## config.mk

```make
export PLATFORM = asap7
export DESIGN_NAME = predictor_upd_ctrl
export DESIGN_NICKNAME = d
export VERILOG_FILES = /design/src/rtl/predictor_upd_ctrl_pkg.sv /design/src/rtl/predictor_upd_fifo.sv /design/src/rtl/predictor_upd_ctrl.sv
export SDC_FILE = /design/constraint.sdc
export NUM_CORES = 1
export LEC_CHECK = 0
export BUFFER_PORTS_ARGS = -buffer_cell BUFx2_ASAP7_75t_R
export CORE_ASPECT_RATIO = 1.1
export CORE_MARGIN = 1
export CORE_UTILIZATION = 25
export CORNER = BC
export CTS_CLUSTER_DIAMETER = 40
export DETAILED_ROUTE_END_ITERATION = 8
export MAX_ROUTING_LAYER = M5
export PLACE_DENSITY_LB_ADDON = 0.05
export REMOVE_ABC_BUFFERS = 1
export SLEW_MARGIN = 20
export SYNTH_ARGS = -nofsm -noshare
export SYNTH_HDL_FRONTEND = slang
export SYNTH_SLANG_ARGS = --single-unit
```

## constraint.sdc

```tcl
# times in ps, capacitances in fF
create_clock -name cpu_clk -period 290 [get_ports cpu_clk]
set_input_delay 58 -clock cpu_clk [delete_from_list [all_inputs] [get_ports cpu_clk]]
set_output_delay 58 -clock cpu_clk [all_outputs]
set_load 0.5 [all_outputs]
```

## src/rtl/predictor_upd_ctrl_pkg.sv

```systemverilog
// Shared definitions for the branch-predictor update controller: FSM state
// encodings and default sizing parameters.
package predictor_upd_ctrl_pkg;

    typedef logic [1:0] state_t;

    localparam state_t ST_RUN      = 2'd0;
    localparam state_t ST_DRAIN    = 2'd1;
    localparam state_t ST_QUIESCED = 2'd2;

    localparam int DEF_CNT_WIDTH = 32;
    localparam int DEF_UPD_DEPTH = 4;

    function automatic logic is_mispredict(input logic taken, input logic pred);
        return taken ^ pred;
    endfunction

endpackage

```

## src/rtl/predictor_upd_fifo.sv

```systemverilog
// Small synchronous FIFO holding resolved-branch updates ({idx, taken})
// until they can be written into the predictor array.
module predictor_upd_fifo #(
    parameter int WIDTH = 9,
    parameter int DEPTH = 4
) (
    input  logic             clk,
    input  logic             rst,
    input  logic             push,
    input  logic             pop,
    input  logic [WIDTH-1:0] wr_data,
    output logic             full,
    output logic             empty,
    output logic [WIDTH-1:0] head_data
);

    localparam int PTR_W = (DEPTH > 1) ? $clog2(DEPTH) : 1;

    logic [WIDTH-1:0] mem_q [DEPTH];
    logic [WIDTH-1:0] mem_d [DEPTH];
    logic [PTR_W-1:0] wptr_q, wptr_d;
    logic [PTR_W-1:0] rptr_q, rptr_d;
    logic [PTR_W:0]   count_q, count_d;
    logic             push_ok;
    logic             pop_ok;

    assign full      = (count_q == (PTR_W + 1)'(DEPTH));
    assign empty     = (count_q == '0);
    assign head_data = mem_q[rptr_q];

    // Guards make an illegal push/pop harmless instead of corrupting pointers.
    assign push_ok = push && !full;
    assign pop_ok  = pop && !empty;

    always_comb begin
        mem_d   = mem_q;
        wptr_d  = wptr_q;
        rptr_d  = rptr_q;
        count_d = count_q;
        if (push_ok) begin
            mem_d[wptr_q] = wr_data;
            wptr_d        = wptr_q + PTR_W'(1);
        end
        if (pop_ok) begin
            rptr_d = rptr_q + PTR_W'(1);
        end
        case ({push_ok, pop_ok})
            2'b10:   count_d = count_q + (PTR_W + 1)'(1);
            2'b01:   count_d = count_q - (PTR_W + 1)'(1);
            default: count_d = count_q;
        endcase
    end

    always_ff @(posedge clk) begin
        if (rst) begin
            wptr_q  <= '0;
            rptr_q  <= '0;
            count_q <= '0;
            for (int i = 0; i < DEPTH; i++) begin
                mem_q[i] <= '0;
            end
        end else begin
            wptr_q  <= wptr_d;
            rptr_q  <= rptr_d;
            count_q <= count_d;
            mem_q   <= mem_d;
        end
    end

endmodule

```

## src/rtl/predictor_upd_ctrl.sv

```systemverilog
// Sequencing controller in front of the branch predictor: forwards lookups,
// queues EX resolutions into the write port, handles quiesce and statistics.
module predictor_upd_ctrl
    import predictor_upd_ctrl_pkg::*;
#(
    parameter int ENTRY_NUM  = 256,
    parameter int ADDR_WIDTH = $clog2(ENTRY_NUM),
    parameter int UPD_DEPTH  = DEF_UPD_DEPTH,
    parameter int CNT_WIDTH  = DEF_CNT_WIDTH
) (
    input  logic                  cpu_clk,
    input  logic                  cpu_rst,
    input  logic                  lkp_valid,
    input  logic [ADDR_WIDTH-1:0] lkp_idx,
    output logic                  lkp_rsp_valid,
    output logic                  lkp_pred_taken,
    output logic                  lkp_hist_valid,
    input  logic                  res_valid,
    output logic                  res_ready,
    input  logic [ADDR_WIDTH-1:0] res_idx,
    input  logic                  res_taken,
    input  logic                  res_pred,
    input  logic                  quiesce_req,
    output logic                  quiesce_ack,
    output logic [ADDR_WIDTH-1:0] predictor_raddr,
    output logic [ADDR_WIDTH-1:0] predictor_waddr,
    output logic                  predictor_wen,
    output logic                  branch_taken_ex,
    input  logic                  rec_10_entry_valid,
    input  logic                  predictor_rd_data,
    input  logic                  stat_clr,
    output logic [CNT_WIDTH-1:0]  stat_lkp_cnt,
    output logic [CNT_WIDTH-1:0]  stat_hit_cnt,
    output logic [CNT_WIDTH-1:0]  stat_mispred_cnt
);

    state_t                state_q, state_d;
    logic [ADDR_WIDTH-1:0] raddr_q, raddr_d;
    logic                  rsp_valid_q, rsp_valid_d;
    logic [CNT_WIDTH-1:0]  lkp_cnt_q, lkp_cnt_d;
    logic [CNT_WIDTH-1:0]  hit_cnt_q, hit_cnt_d;
    logic [CNT_WIDTH-1:0]  mispred_cnt_q, mispred_cnt_d;

    logic                  fifo_full;
    logic                  fifo_empty;
    logic                  fifo_push;
    logic [ADDR_WIDTH:0]   fifo_head;

    // Lookup path: the read address holds its last value when idle.
    assign predictor_raddr = lkp_valid ? lkp_idx : raddr_q;
    assign lkp_rsp_valid   = rsp_valid_q;
    assign lkp_hist_valid  = rsp_valid_q && rec_10_entry_valid;
    assign lkp_pred_taken  = rsp_valid_q && rec_10_entry_valid && predictor_rd_data;

    always_comb begin
        raddr_d     = predictor_raddr;
        rsp_valid_d = lkp_valid;
    end

    assign res_ready       = !fifo_full && (state_q == ST_RUN);
    assign fifo_push       = res_valid && res_ready;
    assign predictor_wen   = !fifo_empty;
    assign predictor_waddr = fifo_head[ADDR_WIDTH:1];
    assign branch_taken_ex = fifo_head[0];
    assign quiesce_ack     = (state_q == ST_QUIESCED);

    predictor_upd_fifo #(
        .WIDTH (ADDR_WIDTH + 1),
        .DEPTH (UPD_DEPTH)
    ) u_fifo (
        .clk       (cpu_clk),
        .rst       (cpu_rst),
        .push      (fifo_push),
        .pop       (predictor_wen),
        .wr_data   ({res_idx, res_taken}),
        .full      (fifo_full),
        .empty     (fifo_empty),
        .head_data (fifo_head)
    );

    // Abort of a drain takes precedence over completing it.
    always_comb begin
        state_d = state_q;
        case (state_q)
            ST_RUN: begin
                if (quiesce_req) state_d = ST_DRAIN;
            end
            ST_DRAIN: begin
                if (!quiesce_req)    state_d = ST_RUN;
                else if (fifo_empty) state_d = ST_QUIESCED;
            end
            ST_QUIESCED: begin
                if (!quiesce_req) state_d = ST_RUN;
            end
            default: state_d = ST_RUN;
        endcase
    end

    // Saturating counters; clear wins over a same-cycle increment.
    always_comb begin
        lkp_cnt_d     = lkp_cnt_q;
        hit_cnt_d     = hit_cnt_q;
        mispred_cnt_d = mispred_cnt_q;
        if (stat_clr) begin
            lkp_cnt_d     = '0;
            hit_cnt_d     = '0;
            mispred_cnt_d = '0;
        end else begin
            if (rsp_valid_q && (lkp_cnt_q != '1)) begin
                lkp_cnt_d = lkp_cnt_q + CNT_WIDTH'(1);
            end
            if (rsp_valid_q && rec_10_entry_valid && (hit_cnt_q != '1)) begin
                hit_cnt_d = hit_cnt_q + CNT_WIDTH'(1);
            end
            if (fifo_push && is_mispredict(res_taken, res_pred) && (mispred_cnt_q != '1)) begin
                mispred_cnt_d = mispred_cnt_q + CNT_WIDTH'(1);
            end
        end
    end

    assign stat_lkp_cnt     = lkp_cnt_q;
    assign stat_hit_cnt     = hit_cnt_q;
    assign stat_mispred_cnt = mispred_cnt_q;

    always_ff @(posedge cpu_clk) begin
        if (cpu_rst) begin
            state_q       <= ST_RUN;
            raddr_q       <= '0;
            rsp_valid_q   <= 1'b0;
            lkp_cnt_q     <= '0;
            hit_cnt_q     <= '0;
            mispred_cnt_q <= '0;
        end else begin
            state_q       <= state_d;
            raddr_q       <= raddr_d;
            rsp_valid_q   <= rsp_valid_d;
            lkp_cnt_q     <= lkp_cnt_d;
            hit_cnt_q     <= hit_cnt_d;
            mispred_cnt_q <= mispred_cnt_d;
        end
    end

endmodule

```

# After elaboration in Yosys (flattened, before gate mapping)
# Index checks and enable logic that the tools add are counted.
[classes]
n_eq_ne = 11
magnitude_cmp = 3
reduce_logical = 17
bitwise = 3
add_sub_neg = 7
n_mux = 13
[op_table]
columns = ["op", "count"]
rows = [
  ["32-bit by 1-bit adder with 32-bit output, second input constant", 3],
  ["32-bit inequality test, second input constant", 3],
  ["36-bit bitwise mux", 1],
  ["9-bit two-way mux", 3],
  ["9-bit binary-select mux with 2-bit select", 1],
  ["9-bit demux with 2-bit select", 1],
  ["1-bit logical AND", 10],
  ["2-bit two-way mux", 4],
  ["8-bit two-way mux", 1],
  ["3-bit greater-or-equal comparator, second input constant", 2],
  ["2-bit inverter with 3-bit output", 2],
  ["2-bit case mux with 3 select lines", 1],
  ["3-bit case mux with 2 select lines", 1],
  ["2-bit by 1-bit adder with 2-bit output, second input constant", 2],
  ["2-bit by 1-bit equality test with 1-bit output, second input constant", 2],
  ["2-bit equality test, second input constant", 2],
  ["2-bit inequality test, second input constant", 2],
  ["3-bit by 1-bit adder with 3-bit output, second input constant", 1],
  ["3-bit equality test, second input constant", 1],
  ["3-bit logical NOT", 1],
  ["3-bit by 1-bit less-than comparator with 1-bit output, second input constant", 1],
  ["3-bit by 2-bit inequality test with 1-bit output, second input constant", 1],
  ["3-bit AND reduction", 1],
  ["3-bit by 1-bit subtractor with 3-bit output, second input constant", 1],
  ["5 further kinds", 6],
]
[totals]
out_inout_bits = 119
regBits = 150

# Longest topological paths before layout
# Gate-level depths: netlist of the first run.
[depth]
word_depth = 7
depth_mapped = 8
mapped_depth_nobuf = 5

# By module
# A second synthesis of the first run with hierarchy kept.
[unflattened]
cells_unflattened = 846
hier_area_um2 = 108.009
[by_module_without_submodules]
columns = ["module", "area_per_inst_um2", "cells_each", "seq_area_each_um2", "instances"]
rows = [
  ["predictor_upd_ctrl", 76.122, 604, 31.201, 1],
  ["predictor_upd_fifo", 31.886, 242, 12.539, 1],
]

# Worst setup path after synthesis of the first run
# Ideal clock, no wire load.
[synth_timing]
kind = "register to register"
start = "reg lkp_cnt_q[3], in the netlist stat_lkp_cnt[3]"
end = "reg lkp_cnt_q[29], in the netlist stat_lkp_cnt[29]"
path_slack_ps = 55.5
stages_incl_launch_ff = 8
synth_period_minus_slack_ps = 234.5
arrival_time_ps = 219.5
path_buffers = 2
cell_sequence = "DFFHQNx1 > OR5x1 > BUFx6f > OR3x2 > BUFx6f > OR5x1 > OR5x1 > AOI21x1"
[synth_between]
elab_chain_len = 2
[synth_rtl]
columns = ["item", "line", "source"]
rows = [
  ["from (decl)", "predictor_upd_ctrl.sv:40", "logic [CNT_WIDTH-1:0] lkp_cnt_q, lkp_cnt_d;"],
  ["from (signal assigned)", "predictor_upd_ctrl.sv:137", "lkp_cnt_q <= lkp_cnt_d;"],
  ["parallel branches: the longest is 2 deep, another holds 32-bit by 1-bit adder with 32-bit output", "--", ""],
]
# Parallel ways; which one is timed is not known.
# A chain may end at the register's enable or synchronous reset.

# Final worst setup path of the first run
[layout_timing]
start = "reg u_fifo.rptr_q[0]"
end = "out predictor_waddr[5]"
[layout_between]
elab_chain_len = 4
[layout_rtl]
columns = ["item", "line", "source"]
rows = [
  ["from (decl)", "predictor_upd_fifo.sv:22", "logic [PTR_W-1:0] rptr_q, rptr_d;"],
  ["from (signal assigned)", "predictor_upd_fifo.sv:64", "rptr_q <= rptr_d;"],
  ["2-bit inverter with 3-bit output (implied by the code)", "predictor_upd_fifo.sv:29", "assign head_data = mem_q[rptr_q];"],
  ["9-bit binary-select mux with 2-bit select", "predictor_upd_fifo.sv:29", ""],
  ["9-bit two-way mux (implied by the code) (2 in a row)", "predictor_upd_fifo.sv:29", ""],
  ["to (decl)", "predictor_upd_ctrl.sv:26", "output logic [ADDR_WIDTH-1:0] predictor_waddr,"],
]
# Every way passes these cells. The select of a mux whose other input is x is not followed.

==> results of run 1 <==
## registers in the layout, indices dropped and copies added, names as in the netlist
| register | count |
|---|---|
| u_fifo.mem_q | 36 |
| stat_hit_cnt | 32 |
| stat_lkp_cnt | 32 |
| stat_mispred_cnt | 32 |
| raddr_q | 8 |
| u_fifo.count_q | 3 |
| state_q | 2 |
| u_fifo.rptr_q | 2 |
| u_fifo.wptr_q | 2 |
| lkp_rsp_valid | 1 |
## worst max-delay path, cell delays in order (launching register included)
cell,delay [ps]
DFFHQNx1,38
BUFx6f,23
NAND2x1,9
OA211x2,27
AO21x1,17
BUFx2,14
## layout make-up
| class | count | area (um^2) |
|---|---|---|
| Clock inverter | 10 | 1.137 |
| Sequential cell | 150 | 43.74 |
| Fill cell | 2172 | 314.9 |
| Timing Repair Buffer | 169 | 12.86 |
| Inverter | 128 | 5.613 |
| Clock buffer | 22 | 6.882 |
| Tap cell | 164 | 4.782 |
| Multi-Input combinational cell | 581 | 60.84 |
## Yosys cell counts (5+ instances only)
cell | instances | share of area, %
OA211x2 | 76 | 7.7
AOI21x1 | 16 | 1.6
NAND2x1 | 65 | 5.0
OAI21x1 | 24 | 2.4
AO31x2 | 5 | 1.0
OA21x2 | 21 | 1.9
AND3x1 | 47 | 3.6
AO21x1 | 62 | 4.7
BUFx2 | 52 | 3.3
AND2x2 | 22 | 1.7
XNOR2x2 | 8 | 1.1
INVx1 | 128 | 4.9
AND4x1 | 9 | 0.80
OR2x2 | 18 | 1.4
NOR3x1 | 22 | 3.1
NOR2x1 | 46 | 3.5
OR4x1 | 52 | 4.6
OR3x1 | 45 | 3.4
DFFHQNx1 | 150 | 38
AND5x1 | 5 | 0.51
AOI211x1 | 6 | 0.92
OR5x1 | 15 | 1.5
## routing by layer
| metal | global-route usage, % | share of wire, % |
|---|---|---|
| M7 | - | 0 |
| M6 | - | 0 |
| M5 | 2.034 | 2.9 |
| M4 | 2.751 | 5.7 |
| M3 | 12.97 | 47 |
| M2 | 15.22 | 44 |
## where the power goes
part	internal (mW)	switching, mW
Sequential	0.809	0.0136
Combinational	0.0747	0.0844
Clock	0.712	0.399
Total	1.60	0.497
## cell families (layout without fill, tap and decap cells)
logic type | Yosys count | count (layout) | share of synthesized area (%)
and+or+nand+nor | 355 | 355 | 30.16
AOI/OAI and AO/OA | 218 | 218 | 21.89
buffers and inverters | 184 | 329 | 8.613
DFF | 150 | 150 | 38.22
xor gates and xnor gates | 8 | 8 | 1.121
## layout by cell type, fill, tap and decap left out, types with 22 or more instances in the layout
master,Yosys,final
AND2x2,22,22
AND3x1,47,47
AO21x1,62,62
BUFx2,52,144
BUFx3,2,22
DFFHQNx1,150,150
INVx1,128,127
NAND2x1,65,65
NOR2x1,46,46
NOR3x1,22,22
OA211x2,76,76
OAI21x1,24,24
OR3x1,45,45
OR4x1,52,52
## worst paths after layout
check	to	slack, ps	start
worst min-delay path	state_q[0]$_SDFFE_PP0P_	9	quiesce_req
worst max-delay path	predictor_waddr[5]	28	u_fifo.rptr_q[0]$_SDFFE_PP0N_
worst max register to register	stat_lkp_cnt[29]$_SDFFE_PP0P_	35	stat_lkp_cnt[3]$_SDFFE_PP0P_
worst min register to register	stat_lkp_cnt[31]$_SDFFE_PP0P_	39	stat_lkp_cnt[31]$_SDFFE_PP0P_
==> run summary, run 1 <==
Setup Skew: 5.764 ps
Largest net degree at the start of global routing: 39
Post-Syn Area: 114.4 um^2
GRT Resource Usage Total: 8.775%
Register bit total from synthesis: 150
DR WL M3: 1412 um
Worst hold-check path type: in -> reg
Vias per cell: 6.962
Die Wd: 22.40 um
FMAX: 3818 MHz
Initial Util: 25.39%
Worst hold path stage count: 2
Clock transition at the registers of the reported paths: 10 ps
Drt wl/cell: 2.452 um
1st-pass router iterations: 2
Post-route minimum period: 261.9 ps
# rows: 82
Share of cells above drive strength 1: 34.25%
Post-route cell area: 135.9 um^2
CORE AREA: 450.7 um^2
Worst vdd ir: 5.905 mV
Worst setup path category: reg -> out
Critical Path RT: 232 ps
Non-filler cells, final: 1,224
Share of synthesized registers carrying an async set or reset: 0%
CTS buffer count: 17
Routed Antenna Nets: 0
Post-CTS sizing: 0
Relative slew margins: 70.01%
# IOs: 145
Pleak: 86.08 nW
RSZ-0062 raised after global routing: no
Hold_ws: 9.270 ps
Clk sinks: 150
Max Cap Viol: 0
Global placer's final weighted congestion: 0.5646
Post-CTS setup repair buffer count: 0
# diodes: 0
Area growth, synth to finish: 18.72%
Skew-Pair Late Insertion Delay: 64 ps
HPWL Detailed: 2121 um
Grt ovf: 0
Unique masters post-synth: 33
Worst slack at placement: 37.61 ps
Number of remaining DRC errors: 0
Cell count after placement: 1,192
CP arrival: 204 ps
Syn avg cell area: 0.1251 um^2
Nets: 1,073
Fin util: 30.14%
Die ar.: 547.4 um^2
Slew Limit Fails: 0
WL final: 3001 um
Hold buffers post-CTS: 0
Clock tree buffer depth: 2
DR vias: 8,522
Status: completed
Wire length of the first global-routing pass: 4517 um
Power Total: 2.092 mW
Power per Cell Area: 15,400 mW/mm^2
R2R cell count: 5
Slew @ Worst Pin: 95.97 ps
CTS tree: done
Fin crit share: 90.31%
Critical Path Sink Type: output pin
Port Buffer Count: 144
Synth Flop Type: DFFHQNx1
Die height: 24.44 um
WL M4: 172 um
Worst setup margin: 28.11 ps
Setup violators final: 0
Cells after Synth: 915
Routed length on M2: 1329 um
Final hold viol count: 0
Root Buffer: BUFx8
Total number of yosys warnings: 1
Seq/Total Area, Yosys: 38.22%
CP Launch Type: flip-flop
Vias in the first global route: 8,039
DRT iter0 DRCs: 166
Total negative slack: 0 ps
Placement Cell Area: 127.8 um^2
H-tree Lvls: 4
Critical path peak fanout: 38
No activity file was read; power rests on OpenSTA's default activity.
==> inputs of run 2 (changes only) <==
--- a/config.mk
+++ b/config.mk
@@ -6,6 +6,8 @@
 export NUM_CORES = 1
 export LEC_CHECK = 0
 export BUFFER_PORTS_ARGS = -buffer_cell BUFx2_ASAP7_75t_R
+export CELL_PAD_IN_SITES_DETAIL_PLACEMENT = 1
+export CELL_PAD_IN_SITES_GLOBAL_PLACEMENT = 1
 export CORE_ASPECT_RATIO = 1.1
 export CORE_MARGIN = 1
 export CORE_UTILIZATION = 25
@@ -15,7 +17,6 @@
 export MAX_ROUTING_LAYER = M5
 export PLACE_DENSITY_LB_ADDON = 0.05
 export REMOVE_ABC_BUFFERS = 1
-export SLEW_MARGIN = 20
 export SYNTH_ARGS = -nofsm -noshare
 export SYNTH_HDL_FRONTEND = slang
 export SYNTH_SLANG_ARGS = --single-unit
==> run summary, run 2 (synthesis results as in run 1) <==
Routed length on M2: 1422 um (was 1329 um)
Clock transition at the registers of the reported paths: 10 ps (about the same)
Final hold viol count: 0 (unchanged)
Crit path max-delay family: flip-flops (was compound AO/OA/AOI/OAI gates)
Global placer's final weighted congestion: 0.5603 (was 0.5646)
Worst Path Buf+Inv: 2 (unchanged)
Worst vdd ir: 5.469 mV (was 5.905 mV)
Die height: 24.44 um (unchanged)
Vias in the first global route: 8,255 (was 8,039)
CTS buffer count: 17 (unchanged)
Number of remaining DRC errors: 0 (unchanged)
Slowest cell delay on critical path: 46 ps (was 38 ps)
Vias per cell: 7.096 (was 6.962)
Sequential share of power: 39.0% (was 39.3%)
Most common library cell in the layout ignoring fill and taps: DFFHQNx1 (unchanged)
FMAX: 3777 MHz (was 3818 MHz)
Initial Util: 25.39% (unchanged)
RSZ-0062 raised after global routing: no (unchanged)
Share of cells above drive strength 1: 33.84% (was 34.25%)
Wire length of the first global-routing pass: 4652 um (was 4517 um)
CP Launch Type: flip-flop (unchanged)
CP cell instances: BUFx6f > NAND2x1 > OA211x2 > AO21x1 > BUFx2 (unchanged)
DRT iter0 DRCs: 147 (was 166)
Switching pwr: 468.2 uW (was 496.8 uW)
# diodes: 0 (unchanged)
Worst hold-check path type: in -> reg (unchanged)
Skew-Pair Late Insertion Delay: 63 ps (was 64 ps)
Nets: 1,068 (was 1,073)
Power share of the combinational group: 7.5% (was 7.6%)
Relative slew margins: 68.83% (was 70.01%)
1st-pass router iterations: 3 (was 2)
Setup violators final: 0 (unchanged)
Largest Register: u_fifo.mem_q (unchanged)
Hold buffers post-CTS: 0 (unchanged)
Clock tree buffer depth: 2 (unchanged)
Slew @ Worst Pin: 99.75 ps (was 95.97 ps)
Critical Path Sink Type: output pin (unchanged)
WL final: 3074 um (was 3001 um)
Die Wd: 22.40 um (unchanged)
Post-CTS sizing: 0 (unchanged)
Pleak: 85.89 nW (was 86.08 nW)
CTS tree: done (unchanged)
# rows: 82 (unchanged)
Setup Skew: 6.718 ps (was 5.764 ps)
Worst setup path category: reg -> out (unchanged)
Placement Cell Area: 127.4 um^2 (was 127.8 um^2)
DR WL M3: 1401 um (was 1412 um)
Switching Share: 22.15% (was 23.75%)
Routed Antenna Nets: 0 (unchanged)
DR vias: 8,650 (was 8,522)
Critical path peak fanout: 36 (was 38)
HPWL Detailed: 2185 um (was 2121 um)
Total negative slack: 0 ps (unchanged)
Post-route minimum period: 264.8 ps (was 261.9 ps)
Drt wl/cell: 2.522 um (was 2.452 um)
R2R cell count: 5 (unchanged)
Clk sinks: 150 (unchanged)
Status: completed (unchanged)
Fin crit share: 91.30% (was 90.31%)
Critical Path RT: 232 ps (about the same)
Grt ovf: 0 (unchanged)
Commonest non-fill, non-tap cells in the layout: DFFHQNx1, BUFx2, INVx1 (unchanged)
Worst hold path stage count: 2 (unchanged)
CP arrival: 207 ps (was 204 ps)
CORE AREA: 450.7 um^2 (unchanged)
Internal: 1.645 mW (was 1.595 mW)
Slew Limit Fails: 0 (unchanged)
Die ar.: 547.4 um^2 (unchanged)
Power per Cell Area: 15,610 mW/mm^2 (was 15,400 mW/mm^2)
Largest net degree at the start of global routing: 71 (was 39)
Max Cap Viol: 0 (unchanged)
Port Buffer Count: 144 (unchanged)
Max reg flops: 36 (unchanged)
Critical path depth: 5 (unchanged)
Root Buffer: BUFx8 (unchanged)
Post-route cell area: 135.4 um^2 (was 135.9 um^2)
H-tree Lvls: 4 (unchanged)
# IOs: 145 (unchanged)
Power share of the clock group: 53.5% (was 53.1%)
GRT Resource Usage Total: 9.018% (was 8.775%)
WL M4: 168 um (was 172 um)
Area growth, synth to finish: 18.33% (was 18.72%)
Slowest CP cell: DFFHQNx1 (unchanged)
Post-CTS setup repair buffer count: 0 (unchanged)
## run 2: changes by cell type in the layout (fill, tap and decap cells not counted), moves of 3 or more
cell	previous run	this run
BUFx3	22	16
BUFx2	144	149
BUFx4f	0	3
INVx3	4	1
INVx5	4	1
## run 2: final cells by class
| class | count | area [um^2] |
|---|---|---|
| clock buffer | 30 | 7.800 |
| clock inverter | 2 | 0.1750 |
| fill | 2456 | 315.3 |
| inverter | 128 | 5.599 |
| multi-input combinational | 581 | 60.84 |
| sequential | 150 | 43.74 |
| tap | 164 | 4.782 |
| timing repair buffer | 164 | 12.48 |
## run 2: worst paths after layout
check        slack, ps                           from                             to
max                 25  u_fifo.rptr_q[0]$_SDFFE_PP0N_             predictor_waddr[7]
min                  8                    quiesce_req        state_q[0]$_SDFFE_PP0P_
max reg2reg         34   stat_hit_cnt[0]$_SDFFE_PP0P_  stat_hit_cnt[18]$_SDFFE_PP0P_
min reg2reg         40   stat_hit_cnt[3]$_SDFFE_PP0P_   stat_hit_cnt[3]$_SDFFE_PP0P_
## run 2: metal layers
metal | GRT usage, % | share of wire (%) | vias to the layer above
M2 | 16.18 | 46 | 4837
M3 | 12.95 | 46 | 275
M6 | - | 0 | 0
M1 | - | - | 3447
M5 | 1.798 | 2.6 | 0
M7 | - | 0 | -
M4 | 3.019 | 5.5 | 91
## run 2: power by group through the flow
stage	Combinational, mW	Clock [mW]	Sequential [mW]
2_1_floorplan	0.102	0	0.853
3_3_place_gp	0.161	0	0.846
3_5_place_dp	0.160	0	0.846
4_1_cts	0.161	1.15	0.824
5_1_grt	0.169	1.19	0.824
6_report	0.158	1.13	0.824
## run 2: through the flow
step	hold slack (ps)	cells	utilization (%)	power, mW	worst slack (ps)
finish	8.408	1219	30.04	2.113	25.23
global placement	38.50	1187	28.28	1.007	30.12
detailed placement	39.10	1187	28.28	1.007	30.67
floorplan	36.93	859	-	0.9552	17.40
global route	3.764	1219	30.04	2.178	11.97
CTS	6.072	1219	30.04	2.140	21.09
==> inputs of run 3 (changes only) <==
--- a/config.mk
+++ b/config.mk
@@ -12,11 +12,11 @@
 export CORE_MARGIN = 1
 export CORE_UTILIZATION = 25
 export CORNER = BC
+export CTS_BUF_LIST = BUFx2_ASAP7_75t_R
 export CTS_CLUSTER_DIAMETER = 40
 export DETAILED_ROUTE_END_ITERATION = 8
 export MAX_ROUTING_LAYER = M5
 export PLACE_DENSITY_LB_ADDON = 0.05
-export REMOVE_ABC_BUFFERS = 1
 export SYNTH_ARGS = -nofsm -noshare
 export SYNTH_HDL_FRONTEND = slang
 export SYNTH_SLANG_ARGS = --single-unit
==> run summary, run 3 (synthesis results as in run 1) <==
CTS tree: done (unchanged)
Internal: 989.4 uW (was 1.645 mW)
Slew Limit Fails: 0 (unchanged)
DR vias: 8,720 (was 8,650)
Switching Share: 28.78% (was 22.15%)
Area growth, synth to finish: 15.03% (was 18.33%)
Die ar.: 547.4 um^2 (unchanged)
Max Cap Viol: 0 (unchanged)
Setup violators final: 0 (unchanged)
Post-CTS setup repair buffer count: 0 (unchanged)
Setup Skew: 5.286 ps (was 6.718 ps)
# diodes: 0 (unchanged)
Critical path peak fanout: 24 (was 36)
Post-route cell area: 131.6 um^2 (was 135.4 um^2)
CP arrival: 211 ps (was 207 ps)
RSZ-0062 raised after global routing: no (unchanged)
CTS buffer count: 17 (unchanged)
Power share of the combinational group: 11.8% (was 7.5%)
Placement Cell Area: 128.3 um^2 (was 127.4 um^2)
Worst setup path category: reg -> out (unchanged)
FMAX: 3713 MHz (was 3777 MHz)
Post-synth net total: 941
Die height: 24.44 um (unchanged)
Routed Antenna Nets: 0 (unchanged)
Hold_ws: 13.84 ps (was 8.408 ps)
Slew @ Worst Pin: 95.77 ps (was 99.75 ps)
WL final: 3102 um (was 3074 um)
Worst vdd ir: 2.476 mV (was 5.469 mV)
Total negative slack: 0 ps (unchanged)
Clk sinks: 150 (unchanged)
Clock tree buffer depth: 2 (unchanged)
Largest net degree at the start of global routing: 38 (was 71)
Largest Register: u_fifo.mem_q (unchanged)
Drt wl/cell: 2.492 um (was 2.522 um)
Cell count after placement: 1,199 (was 1,187)
Die Wd: 22.40 um (unchanged)
H-tree Lvls: 4 (unchanged)
DRT iter0 DRCs: 120 (was 147)
Root Buffer: BUFx2 (was BUFx8)
Power share of the clock group: 29.6% (was 53.5%)
DR WL M3: 1414 um (was 1401 um)
GRT Resource Usage Total: 9.088% (was 9.018%)
Wire length of the first global-routing pass: 4666 um (was 4652 um)
Nets: 1,094 (was 1,068)
Relative slew margins: 70.07% (was 68.83%)
Worst hold path stage count: 3 (was 2)
Number of remaining DRC errors: 0 (unchanged)
Reg area: 43.74 um^2 (unchanged)
Area of the multi-input gates: 60.84 um^2 (unchanged)
Switching pwr: 399.8 uW (was 468.2 uW)
Clock transition at the registers of the reported paths: 30 ps (was 10 ps)
Global placer's final weighted congestion: 0.5645 (was 0.5603)
Vias per cell: 7.004 (was 7.096)
Critical Path Sink Type: output pin (unchanged)
Grt ovf: 0 (unchanged)
1st-pass router iterations: 4 (was 3)
Vias in the first global route: 8,388 (was 8,255)
Max reg flops: 36 (unchanged)
Sequential share of power: 58.6% (was 39.0%)
Routed length on M2: 1385 um (was 1422 um)
Pleak: 81.40 nW (was 85.89 nW)
# rows: 82 (unchanged)
Fill cells: 2,500 (was 2,456)
WL M4: 206 um (was 168 um)
Skew-Pair Late Insertion Delay: 68 ps (was 63 ps)
Commonest non-fill, non-tap cells in the layout: BUFx2, DFFHQNx1, INVx1 (was DFFHQNx1, BUFx2, INVx1)
Port Buffer Count: 144 (unchanged)
Final hold viol count: 0 (unchanged)
HPWL Detailed: 2258 um (was 2185 um)
# IOs: 145 (unchanged)
Status: completed (unchanged)
Power per Cell Area: 10,550 mW/mm^2 (was 15,610 mW/mm^2)
CORE AREA: 450.7 um^2 (unchanged)
Non-filler cells, final: 1,245 (was 1,219)
Fin crit share: 92.88% (was 91.30%)
Most common library cell in the layout ignoring fill and taps: BUFx2 (was DFFHQNx1)
Worst hold-check path type: in -> reg (unchanged)
CP Launch Type: flip-flop (unchanged)
R2R cell count: 6 (was 5)
Initial Util: 25.39% (unchanged)
Share of cells above drive strength 1: 35.43% (was 33.84%)
Critical Path RT: 232 ps (about the same)
Power Total: 1.389 mW (was 2.113 mW)
Post-route minimum period: 269.3 ps (was 264.8 ps)
## run 3: worst paths after layout
check | from | endpoint | slack (ps)
worst max-delay path | u_fifo.rptr_q[0]$_SDFFE_PP0N_ | predictor_waddr[1] | 21
worst min-delay path | lkp_idx[5] | raddr_q[5]$_SDFF_PP0_ | 14
worst max register to register | stat_hit_cnt[11]$_SDFFE_PP0P_ | stat_hit_cnt[11]$_SDFFE_PP0P_ | 42
worst min register to register | stat_hit_cnt[3]$_SDFFE_PP0P_ | stat_hit_cnt[3]$_SDFFE_PP0P_ | 40
## run 3: worst max-delay path: stages (launching register included)
cell and delay (ps):
DFFHQNx1 46, BUFx6f 22, NAND2x1 8, OA211x2 26, AO21x1 18, BUFx2 14
## run 3: power by group through the flow
stage	clock network, mW	registers (mW)	logic (mW)
after floorplan	0	0.844	0.123
after global placement	0	0.846	0.162
after detailed placement	0	0.846	0.162
after CTS	0.432	0.815	0.163
after global routing	0.458	0.817	0.174
final	0.411	0.814	0.164
## run 3: per-layer routing
layer  up-vias  global-route usage, %  share of wire [%]
M6           0                      -                  0
M1        3499                      -                  -
M7           -                      -                  0
M5           0                  2.241                3.1
M3         295                  12.95                 46
M4          88                  3.209                6.6
M2        4838                  15.88                 45
## run 3: cell type report
class                           instances  share of cell area (%)
Tap cell                              164                   3.633
Clock inverter                         12                  0.5981
Timing Repair Buffer                  190                   10.96
Clock buffer                           20                   1.108
Sequential cell                       150                   33.23
Inverter                              128                   4.253
Multi-Input combinational cell        581                   46.22
## run 3: through the flow
step,setup WS (ps),utilization (%)
floorplan,55.51,-
global placement,44.76,28.47
detailed placement,42.07,28.47
CTS,4.849,29.00
global route,0.1718,29.21
finish,20.66,29.21
## run 3: repair_timing
action	4_1_cts	5_1_grt
endpoints found under the hold margin	2	38
setup endpoints to repair	0	6
hold buffers	2	12
gates resized for setup	0	3
